## src/rtl/apb_pkg.sv

```systemverilog
// Shared types and constants for the AHB-Lite to APB master bridge.
// Optional feature macro used by the bridge: APB_BRIDGE_TIMEOUT_EN.
package apb_pkg;

    typedef enum logic [2:0] {
        IDLE   = 3'd0,
        WDATA  = 3'd1,
        SETUP  = 3'd2,
        ACCESS = 3'd3,
        ERR1   = 3'd4,
        ERR2   = 3'd5
    } bridge_state_t;

    localparam logic HRESP_OKAY  = 1'b0;
    localparam logic HRESP_ERROR = 1'b1;

    // NONSEQ and SEQ carry a transfer; IDLE and BUSY do not
    function automatic logic is_active_trans(input logic [1:0] htrans);
        return htrans[1];
    endfunction

endpackage

```

## src/rtl/apb_bridge_timeout_cnt.sv

```systemverilog
// ACCESS wait-state counter for the AHB-APB bridge.
// Cleared on the SETUP->ACCESS step, counts PREADY-low ACCESS cycles and
// flags when the final allowed wait cycle has been reached.
module apb_bridge_timeout_cnt #(
    parameter int unsigned TIMEOUT_CYCLES = 255
) (
    input  logic clk_i,
    input  logic rst_n_i,
    input  logic clr_i,
    input  logic inc_i,
    output logic hit_o
);

    localparam int unsigned CNT_W = (TIMEOUT_CYCLES > 1) ? $clog2(TIMEOUT_CYCLES) : 1;
    localparam logic [CNT_W-1:0] CNT_LAST = CNT_W'(TIMEOUT_CYCLES - 1);

    logic [CNT_W-1:0] cnt_q;
    logic [CNT_W-1:0] cnt_d;

    assign hit_o = (cnt_q == CNT_LAST);

    // Next count: clear, saturating increment at the last value, or hold
    always_comb begin
        cnt_d = cnt_q;
        if (clr_i) begin
            cnt_d = {CNT_W{1'b0}};
        end else if (inc_i && !hit_o) begin
            cnt_d = cnt_q + CNT_W'(1);
        end else begin
            cnt_d = cnt_q;
        end
    end

    // Count register
    always_ff @(posedge clk_i or negedge rst_n_i) begin
        if (!rst_n_i) begin
            cnt_q <= {CNT_W{1'b0}};
        end else begin
            cnt_q <= cnt_d;
        end
    end

endmodule

```

## src/rtl/ahb_apb_master_bridge.sv

```systemverilog
// AHB-Lite slave to APB master bridge (single clock PCLK).
// Each accepted AHB transfer becomes one APB SETUP/ACCESS transfer; PREADY
// wait states are honoured and PSLVERR maps to a two-cycle AHB ERROR.
// Optional feature macro: APB_BRIDGE_TIMEOUT_EN (ACCESS wait timeout).
module ahb_apb_master_bridge
    import apb_pkg::*;
#(
    parameter int unsigned ADDR_WIDTH     = 12,
    parameter int unsigned TIMEOUT_CYCLES = 255
) (
    input  logic                  PCLK,
    input  logic                  PRESETn,
    input  logic                  HSEL,
    input  logic [31:0]           HADDR,
    input  logic [1:0]            HTRANS,
    input  logic                  HWRITE,
    input  logic [2:0]            HSIZE,
    input  logic [31:0]           HWDATA,
    input  logic                  HREADY,
    output logic                  HREADYOUT,
    output logic                  HRESP,
    output logic [31:0]           HRDATA,
    output logic [ADDR_WIDTH-1:0] PADDR,
    output logic                  PSEL,
    output logic                  PENABLE,
    output logic                  PWRITE,
    output logic [31:0]           PWDATA,
    input  logic [31:0]           PRDATA,
    input  logic                  PREADY,
    input  logic                  PSLVERR,
    output logic                  APB_TIMEOUT
);

    bridge_state_t         state_q;
    logic                  psel_q;
    logic                  penable_q;
    logic                  pwrite_q;
    logic [ADDR_WIDTH-1:0] paddr_q;
    logic [31:0]           pwdata_q;
    logic                  hreadyout_q;
    logic                  hresp_q;
    logic [31:0]           hrdata_q;
    logic                  apb_timeout_q;

    logic accept_s;
    logic timeout_hit_s;
    logic unused_s;

    // Transfer size is irrelevant (all word) and upper address bits are not decoded
    assign unused_s = ^{HSIZE, HADDR[31:ADDR_WIDTH]};

    assign accept_s = HSEL & HREADY & is_active_trans(HTRANS);

`ifdef APB_BRIDGE_TIMEOUT_EN
    logic cnt_hit_s;

    apb_bridge_timeout_cnt #(
        .TIMEOUT_CYCLES (TIMEOUT_CYCLES)
    ) u_timeout_cnt (
        .clk_i   (PCLK),
        .rst_n_i (PRESETn),
        .clr_i   (state_q == SETUP),
        .inc_i   ((state_q == ACCESS) && !PREADY),
        .hit_o   (cnt_hit_s)
    );

    assign timeout_hit_s = cnt_hit_s & ~PREADY;
    assign APB_TIMEOUT   = apb_timeout_q;
`else
    logic [31:0] unused_timeout_s;
    logic        unused_pulse_s;

    assign unused_timeout_s = TIMEOUT_CYCLES;
    assign unused_pulse_s   = apb_timeout_q;
    assign timeout_hit_s    = 1'b0;
    assign APB_TIMEOUT      = 1'b0;
`endif

    assign HREADYOUT = hreadyout_q;
    assign HRESP     = hresp_q;
    assign HRDATA    = hrdata_q;
    assign PADDR     = paddr_q;
    assign PSEL      = psel_q;
    assign PENABLE   = penable_q;
    assign PWRITE    = pwrite_q;
    assign PWDATA    = pwdata_q;

    // Bridge FSM; every output is registered alongside the state it belongs to
    always_ff @(posedge PCLK or negedge PRESETn) begin
        if (!PRESETn) begin
            state_q       <= IDLE;
            psel_q        <= 1'b0;
            penable_q     <= 1'b0;
            pwrite_q      <= 1'b0;
            paddr_q       <= {ADDR_WIDTH{1'b0}};
            pwdata_q      <= 32'h0000_0000;
            hreadyout_q   <= 1'b1;
            hresp_q       <= HRESP_OKAY;
            hrdata_q      <= 32'h0000_0000;
            apb_timeout_q <= 1'b0;
        end else begin
            apb_timeout_q <= 1'b0;
            case (state_q)
                IDLE: begin
                    hresp_q <= HRESP_OKAY;
                    if (accept_s) begin
                        paddr_q     <= HADDR[ADDR_WIDTH-1:0];
                        pwrite_q    <= HWRITE;
                        hreadyout_q <= 1'b0;
                        if (HWRITE) begin
                            state_q <= WDATA;
                        end else begin
                            psel_q  <= 1'b1;
                            state_q <= SETUP;
                        end
                    end else begin
                        hreadyout_q <= 1'b1;
                    end
                end
                WDATA: begin
                    // HWDATA is valid in the first data-phase cycle
                    pwdata_q <= HWDATA;
                    psel_q   <= 1'b1;
                    state_q  <= SETUP;
                end
                SETUP: begin
                    penable_q <= 1'b1;
                    state_q   <= ACCESS;
                end
                ACCESS: begin
                    if (PREADY) begin
                        psel_q    <= 1'b0;
                        penable_q <= 1'b0;
                        if (!pwrite_q) begin
                            hrdata_q <= PRDATA;
                        end
                        if (PSLVERR) begin
                            hresp_q <= HRESP_ERROR;
                            state_q <= ERR1;
                        end else begin
                            hreadyout_q <= 1'b1;
                            state_q     <= IDLE;
                        end
                    end else if (timeout_hit_s) begin
                        // Abort: HRDATA keeps its previous value
                        psel_q        <= 1'b0;
                        penable_q     <= 1'b0;
                        apb_timeout_q <= 1'b1;
                        hresp_q       <= HRESP_ERROR;
                        state_q       <= ERR1;
                    end
                end
                ERR1: begin
                    hreadyout_q <= 1'b1;
                    state_q     <= ERR2;
                end
                ERR2: begin
                    // Second ERROR cycle: nothing is accepted here
                    hresp_q <= HRESP_OKAY;
                    state_q <= IDLE;
                end
                default: begin
                    psel_q      <= 1'b0;
                    penable_q   <= 1'b0;
                    hreadyout_q <= 1'b1;
                    hresp_q     <= HRESP_OKAY;
                    state_q     <= IDLE;
                end
            endcase
        end
    end

endmodule

```

## config.mk

```make
export PLATFORM = ihp-sg13g2
export DESIGN_NAME = ahb_apb_master_bridge
export DESIGN_NICKNAME = d
export VERILOG_FILES = /design/src/rtl/apb_pkg.sv /design/src/rtl/apb_bridge_timeout_cnt.sv /design/src/rtl/ahb_apb_master_bridge.sv
export SDC_FILE = /design/constraint.sdc
export NUM_CORES = 1
export LEC_CHECK = 0
export BUFFER_PORTS_ARGS = -buffer_cell sg13g2_buf_4
export CAP_MARGIN = 20
export CORE_MARGIN = 20
export CORE_UTILIZATION = 46
export DETAILED_ROUTE_END_ITERATION = 16
export PLACE_DENSITY = 0.81
export SKIP_LAST_GASP = 1
export SYNTH_ARGS = -nofsm -noshare
export SYNTH_HDL_FRONTEND = slang
export SYNTH_HIERARCHICAL = 1
export SYNTH_SLANG_ARGS = --single-unit
```

## constraint.sdc

```tcl
create_clock -name PCLK -period 1.7 [get_ports PCLK]
set_clock_uncertainty 0.1 [all_clocks]
set_input_delay 0.17 -clock PCLK [delete_from_list [all_inputs] [get_ports PCLK]]
set_output_delay 0.17 -clock PCLK [all_outputs]
set_load 0.05 [all_outputs]
```

==> Yosys cells after proc, flatten, opt, wreduce, memory -nomap -nowiden <==
Index checks and enable logic that the tools add are counted.
{ "word_totals": {"in_bits": 108, "regBits": 84, "out_inout_bits": 82, "elab_cells": 55} }
{ "op_classes": {"mux": 17, "reduce_logical": 12, "bitwise": 7, "eq_ne": 10} }
{ "ops": {"columns": ["cell", "count"], "rows": [
  ["$pmux W3 S5", 1],
  ["$ne A2 B2 Y1 const B", 5],
  ["$mux W3", 3],
  ["$reduce_and A3 Y1", 3],
  ["$reduce_or A3 Y1", 3],
  ["$mux W1", 8],
  ["$eq A3 B2 Y1 const B", 2],
  ["$eq A3 B3 Y1 const B", 2],
  ["$pmux W1 S3", 2],
  ["$reduce_and A2 Y1", 3],
  ["$not A1 Y1", 5],
  ["$pmux W1 S4", 1],
  ["$reduce_and A4 Y1", 1],
  ["$reduce_or A4 Y1", 1],
  ["$eq A3 B1 Y1 const B", 1],
  ["$logic_not A3 Y1", 1],
  ["$and A1 B1 Y1", 2],
  ["$mux W2", 1],
  ["$pmux W1 S2", 1]
]} }

==> Depth between registers and ports, before layout <==
Gate-level depths: netlist of run 1.
{ "logic_depth": {"ltp_word": 4, "mapped_depth": 5, "mapped_depth_nobuf": 3} }

==> Least setup slack after synthesis of run 1 <==
No wires, ideal clock.
{ "synth_timing": {"path_type": "register to register", "from": "register pwrite_q, in the netlist PWRITE", "to": "register hrdata_q[10], in the netlist HRDATA[10]", "setup_ps": 123, "arrival_ps": 967, "required_time_ps": 1477, "slack_ps": 509, "period_less_slack_ps": 1191, "path_buffers": 1, "stages_incl_launch_ff": 4, "cell_sequence": "dfrbpq_1 > nor4_2 > buf_8 > mux2_1"} }
{ "synth_between": {"elab_chain_len": 2} }
{ "synth_rtl": {"columns": ["item", "line_no", "text"], "rows": [
  ["from (decl)", "ahb_apb_master_bridge.sv:37", "logic pwrite_q;"],
  ["from (signal assigned)", "ahb_apb_master_bridge.sv:94", "pwrite_q <= 1'b0;"],
  ["from (signal assigned)", "ahb_apb_master_bridge.sv:108", "pwrite_q <= HWRITE;"],
  ["$not A1 Y1 (no source line)", null, null],
  ["$reduce_and A3 Y1 (no source line)", null, null],
  ["to (signal assigned)", "ahb_apb_master_bridge.sv:99", "hrdata_q <= 32'h0000_0000;"],
  ["to (signal assigned)", "ahb_apb_master_bridge.sv:135", "hrdata_q <= PRDATA;"],
  ["to (decl)", "ahb_apb_master_bridge.sv:42", "logic [31:0] hrdata_q;"]
]} }
Every way passes these cells.
A chain may end at the register's enable or synchronous reset.

==> Worst setup path in the final report of run 1 <==
{ "layout_timing": {"from": "register state_q[1]", "to": "register pwdata_q[7], in the netlist PWDATA[7]"} }
{ "layout_between": {"elab_chain_len": 1} }
{ "layout_rtl": {"columns": ["item", "line_no", "text"], "rows": [
  ["from (decl)", "ahb_apb_master_bridge.sv:34", "bridge_state_t state_q;"],
  ["from (signal assigned)", "ahb_apb_master_bridge.sv:91", "state_q <= IDLE;"],
  ["from (signal assigned)", "ahb_apb_master_bridge.sv:111", "state_q <= WDATA;"],
  ["from (signal assigned)", "ahb_apb_master_bridge.sv:114", "state_q <= SETUP;"],
  ["$eq A3 B1 Y1", "ahb_apb_master_bridge.sv:103", "case (state_q)"],
  ["to (signal assigned)", "ahb_apb_master_bridge.sv:96", "pwdata_q <= 32'h0000_0000;"],
  ["to (signal assigned)", "ahb_apb_master_bridge.sv:122", "pwdata_q <= HWDATA;"],
  ["to (decl)", "ahb_apb_master_bridge.sv:39", "logic [31:0] pwdata_q;"]
]} }
Every way passes these cells.

==> results of run 1 <==
## layout by cell type (no fill, tap or decap), drive strengths merged
master / instances
and2: 2
mux2: 77
a221oi: 1
or2: 1
inv: 16
nand3: 4
tielo: 1
nor4: 1
a22oi: 1
nor2: 2
o21ai: 8
nor3: 2
nand2: 5
dlygate4sd3: 81
buf: 214
nor2b: 3
nand2b: 3
a21oi: 2
a21o: 1
dfrbpq: 84
## cells by family (layout without fill, tap and decap cells)
| kind of cell | after synthesis | count (layout) |
|---|---|---|
| AO/OA/AOI/OAI | 13 | 13 |
| buffers and inverters | 15 | 311 |
| flip-flops | 84 | 84 |
| multiplexers | 77 | 77 |
| other | 1 | 1 |
| AND/OR/NAND/NOR | 23 | 23 |
## per-layer routing
| metal | wire [um] | vias up |
|---|---|---|
| Metal4 | 202 | 2 |
| Metal3 | 7319 | 35 |
| Metal1 | - | 1404 |
| Metal5 | 1 | - |
| Metal2 | 9347 | 1238 |
## through the flow
step	cells	hold WS [ns]	cell area [um2]	setup slack (ns)	util (%)
after floorplan	213	0.1670	6080	0.5092	-
after global placement	399	0.1971	8529	0.3438	67.83
after detailed placement	399	0.2031	8529	0.3129	67.83
after CTS	509	0.005002	10310	0.2940	81.98
after global routing	509	0.01137	10310	0.2020	81.98
final	509	0.03046	10310	0.2903	81.98
## worst max path at each step
stage	from	endpoint	slack, ns
finish	state_q[1]	PWDATA[7]	0.29
global route	state_q[1]	PWDATA[7]	0.20
CTS	state_q[1]	PWDATA[10]	0.29
detailed placement	state_q[1]	PWDATA[10]	0.31
global placement	state_q[1]	PWDATA[7]	0.34
floorplan	PWRITE	HRDATA[10]	0.51
## layout make-up
cell class / count / share of cell area [%]
inverter: 4 / 0.3344
tie: 1 / 0.07040
clock inverter: 12 / 0.6336
sequential: 84 / 39.92
multi-input combinational: 113 / 16.88
clock buffer: 17 / 3.801
timing repair buffer: 278 / 38.37
## report_power, final
| group | internal [mW] | switching, mW |
|---|---|---|
| Clock | 0.730 | 0.520 |
| Sequential | 4.03 | 0.420 |
| Combinational | 1.84 | 2.38 |
| Total | 6.60 | 3.32 |
## flip-flops by register name, summed over array words and instances (netlist names)
name,count
PADDR,12
state_q,3
HRESP,1
HRDATA,32
PWDATA,32
PWRITE,1
PSEL,1
HREADYOUT,1
PENABLE,1
## worst reg2reg max path, stage by stage, from the launching register on
cell and delay [ns]:
dfrbpq_1 0.22, buf_1 0.17, nor2_1 0.09, nand2_1 0.12
buf_2 0.17, buf_1 0.22, mux2_1 0.21
==> qor.yml, run 1 <==
outcome: "complete, but fails checks"
violations: "max-fanout violations"
ioPinCount: 190
crit_required_ns: 1.81
tritoncts: "done"
reg2reg_to: "PWDATA[7]"
synthFlopType: "dfrbpq_1"
min_path_cells: 4
synth_warnings: 3
grt_max_degree: 17
cts_max_level: 4
worst-slew-pin-transition_ns: 0.2485
r2r-start: "state_q[1]"
yosys-top-cells-area: "dfrbpq_1 (68%), mux2_1 (23%), o21ai_1 (1.2%), buf_8 (1.2%), buf_16 (0.75%)"
syn_avg_cell_area_um2: 28.54
irDropWorstVdd_v: 0.008067
use_metal3_pct: 14.33
cts_buffers: 17
rows: 29
use_metal4_pct: 0
synth-xor-area-share_pct: 0
cp.depth: 6
setup_violations: 0
synth_mux_area_share_pct: 22.98
worstRegToRegCells: 6
grtUsageTotal_pct: 9.608
slew_violations: 0
chipHeight_um: 155.0
drtPass1Iterations: 4
viasPerCell: 5.263
clock_sink_count: 84
fin_nets: 607
synth.top_cell.area_share_pct: 67.68
antennaDiodeCount: 0
grt_busiest_layer: "Metal2"
arrival_ns: 1.52
drt_iter0_markers: 154
drive_gt1_share_pct: 37.52
cp_num_buf_inv: 3
finalHoldViolCount: 0
hold_buffers: 81
drv_cap: 0
hold_start: "PREADY"
synthCells: 213
clk_path_buf_depth: 2
drc: 0
postCtsSetupBuffers: 0
synthTopCellsByCount: "dfrbpq_1 (84), mux2_1 (77), o21ai_1 (8), buf_2 (5), nand2_1 (5)"
die-area_um2: 24010
worst-setup-path-type: "reg -> reg"
syn2layout_area_growth_pct: 69.56
drv_fanout: 1
yosys.area.top_type: "dfrbpq_1"
hold_end: "state_q[0]"
cts-root-buf: "buf_4"
maxSlewHeadroom_pct: 90.09
via_count: 2679
synth_cell_type_count: 25
multiInputGateArea_um2: 1740
wirelength_um: 16870
grt_pass1_vias: 3028
power_per_cell_area_nw_per_um2: 962.6
cts_resized: 0
rsz0062_at_grt: "false"
yosysMostFrequentCell: "dfrbpq_1"
max_stage_delay_ns: 0.22
hp-class: "in -> reg"
setup_tns_ns: 0
fp.dieW_um: 155.0
yosys_register_bits: 84
place_congestion: 0.6093
fin_crit_sh_pct: 82.92
nWellTaps: 0
path_common_cell: "buf_1"
grt_pass1_wl_um: 24490
clock_latency_ns: 0.33
synth.net_count: 321
regArea_um2: 4115
clkSlewWorstSetupHoldPaths_ns: 0.04
end_kind: "flop"
p_leak_nw: 273.7
gr-total-overflow: 0
synth_compound_area_share_pct: 2.118
fillerInstances: 378
synth_comb_area_leader: "multiplexers"
start_util_pct: 48.35
cp_top_family: "buffers and inverters"
antenna_left: 0
syn_area_um2: 6080
seq_area_frac_synth_pct: 67.68
path_max_fanout: 8
startpoint_type: "flop"
r2r_slack_ns: 0.29
synthSimpleGateAreaFrac_pct: 3.521
crit_slowest_cell: "dfrbpq_1"
drt-wirelength-per-cell_um: 33.15
path_cells: "buf_1 > nor2_1 > nand2_1 > buf_2 > buf_1 > mux2_1"
fin_total_pwr_mw: 9.924
core-area_um2: 12580
antenna_found_initial: 0
port_buffers: 164
fin_crit_ns: 1.410
grt_use_metal2_pct: 25.47
dpl.hpwl_um: 11470
maxClockFrequency_ghz: 0.7094
No activity file was read; power rests on OpenSTA's default activity.
==> run 2, diff against run 1 <==
--- a/config.mk
+++ b/config.mk
@@ -8,9 +8,9 @@
 export BUFFER_PORTS_ARGS = -buffer_cell sg13g2_buf_4
 export CAP_MARGIN = 20
 export CORE_MARGIN = 20
-export CORE_UTILIZATION = 46
+export CORE_UTILIZATION = 42
 export DETAILED_ROUTE_END_ITERATION = 16
-export PLACE_DENSITY = 0.81
+export PLACE_DENSITY = 0.78
 export SKIP_LAST_GASP = 1
 export SYNTH_ARGS = -nofsm -noshare
 export SYNTH_HDL_FRONTEND = slang
==> constraint.sdc (replaced) <==
create_clock -name PCLK -period 1.2 [get_ports PCLK]
set_clock_uncertainty 0.1 [all_clocks]
set_input_delay 0.12 -clock PCLK [delete_from_list [all_inputs] [get_ports PCLK]]
set_output_delay 0.12 -clock PCLK [all_outputs]
set_load 0.05 [all_outputs]
==> qor.yml, run 2 (synthesis gave the netlist of run 1 again) <==
worst-slew-pin-transition_ns: 0.2167
antenna_found_initial: 0
core-area_um2: 14060
nWellTaps: 0
rsz0062_at_grt: "false"
place_congestion: 0.5876
port_buffers: 164
irDropWorstVdd_v: 0.01670
violations: "max-fanout violations"
viasPerCell: 5.236
regArea_um2: 4115
syn2layout_area_growth_pct: 72.31
max_stage_delay_ns: 0.41
gr-total-overflow: 0
end_kind: "flop"
layout_commonest_cell: "buf_4"
startpoint_type: "input pin"
path_cells: "dlygate4sd3_1 > buf_4 > nand3_1 > dlygate4sd3_1 > and2_1 > nor3_1"
start_util_pct: 43.24
slew_violations: 0
finalHoldViolCount: 0
crit_slowest_cell: "dlygate4sd3_1"
arrival_ns: 1.24
ioPinCount: 190
drt_iter0_markers: 96
setup_tns_ns: 0
cts-root-buf: "buf_4"
antennaDiodeCount: 0
via_count: 2712
p_leak_nw: 357.3
power_per_cell_area_nw_per_um2: 1345
setup_violations: 0
wirelength_um: 16070
rows: 31
drtPass1Iterations: 4
dpl.hpwl_um: 11550
multiInputGateArea_um2: 1740
hp-class: "in -> reg"
final_cell_mix: "buf_4 (166), dfrbpq_1 (84), dlygate4sd3_1 (82), mux2_1 (77), buf_1 (26)"
drt-wirelength-per-cell_um: 31.03
fin_nets: 616
path_max_fanout: 3
crit_required_ns: 1.30
maxClockFrequency_ghz: 0.8737
antenna_left: 0
fin_crit_sh_pct: 95.38
fin_crit_ns: 1.145
die-area_um2: 25700
grt_pass1_vias: 3023
tritoncts: "done"
cp_top_family: "buffers and inverters"
clkSlewWorstSetupHoldPaths_ns: 0.03
drive_gt1_share_pct: 38.42
cts_buffers: 17
fp.dieW_um: 160.3
chipHeight_um: 160.3
worst-setup-path-type: "in -> reg"
finish.utilization_pct: 74.50
grtUsageTotal_pct: 8.643
drv_cap: 0
clock_latency_ns: 0.33
fillerInstances: 499
r2r_slack_ns: 0.06
maxSlewHeadroom_pct: 91.36
drc: 0
grt_max_degree: 17
clock_sink_count: 84
cts_max_level: 4
path_common_cell: "dlygate4sd3_1"
drv_fanout: 1
cp_num_buf_inv: 3
clk_path_buf_depth: 2
grt_pass1_wl_um: 24200
outcome: "complete, but fails checks"
## run 2: changes by cell type in the layout (fill, tap and decap cells not counted)
cell and delta:
buf_4 +1, buf_8 +5, buf_2 +2, dlygate4sd3_1 +1
## run 2: worst paths after layout
kind                              end  startpoint  cells past startpoint
min reg2reg                 HREADYOUT   HREADYOUT                      1
max reg2reg                HRDATA[16]  state_q[1]                      5
min                          PADDR[3]      HREADY                      4
max                        state_q[1]        HSEL                      6
max in group asynchronous       HRESP     PRESETn                      4
min in group asynchronous  state_q[0]     PRESETn                      2
## run 2: worst reg2reg max path, stage by stage (launching register included)
cell,delay (ns)
dfrbpq_1,0.21
nand2b_1,0.10
nor4_2,0.21
buf_8,0.14
buf_8,0.09
mux2_1,0.17
## run 2: final cells by class
class                   instances  share of cell area [%]
clock buffers                  17                   3.741
repair buffers                287                   39.35
inverters                       4                  0.3291
multi-input cells             113                   16.61
tie cells                       1                 0.06928
clock inverters                12                  0.6235
flip-flops and latches         84                   39.28
## run 2: stage by stage
stage / cell area (um2) / instances / total power, mW / hold slack [ns] / setup slack [ns]
floorplan: 6080 / 213 / 9.843 / 0.1170 / 0.009207
global placement: 8638 / 403 / 12.03 / 0.1997 / 0.06705
detailed placement: 8638 / 403 / 12.14 / 0.2022 / 0.04587
CTS: 10430 / 514 / 14.10 / 0.03166 / 0.03777
global route: 10480 / 518 / 14.63 / 0.02829 / 0.002759
finish: 10480 / 518 / 14.09 / 0.04273 / 0.05545
## run 2: metal layers
metal	global-route usage, %	wire [um]
Metal5	0	4
Metal4	0	257
Metal3	12.97	6933
Metal2	22.78	8878
## run 2: repair_timing
item | CTS | global route
setup endpoints to repair | 0 | 9
setup buffers | 0 | 4
resized for setup | 0 | 3
hold buffers | 82 | 0
hold endpoints to repair | 88 | 0
## run 2: power by group
group	total, mW	switching [mW]	internal (mW)
logic	6.05	3.36	2.69
clock network	1.76	0.725	1.03
registers	6.28	0.564	5.72
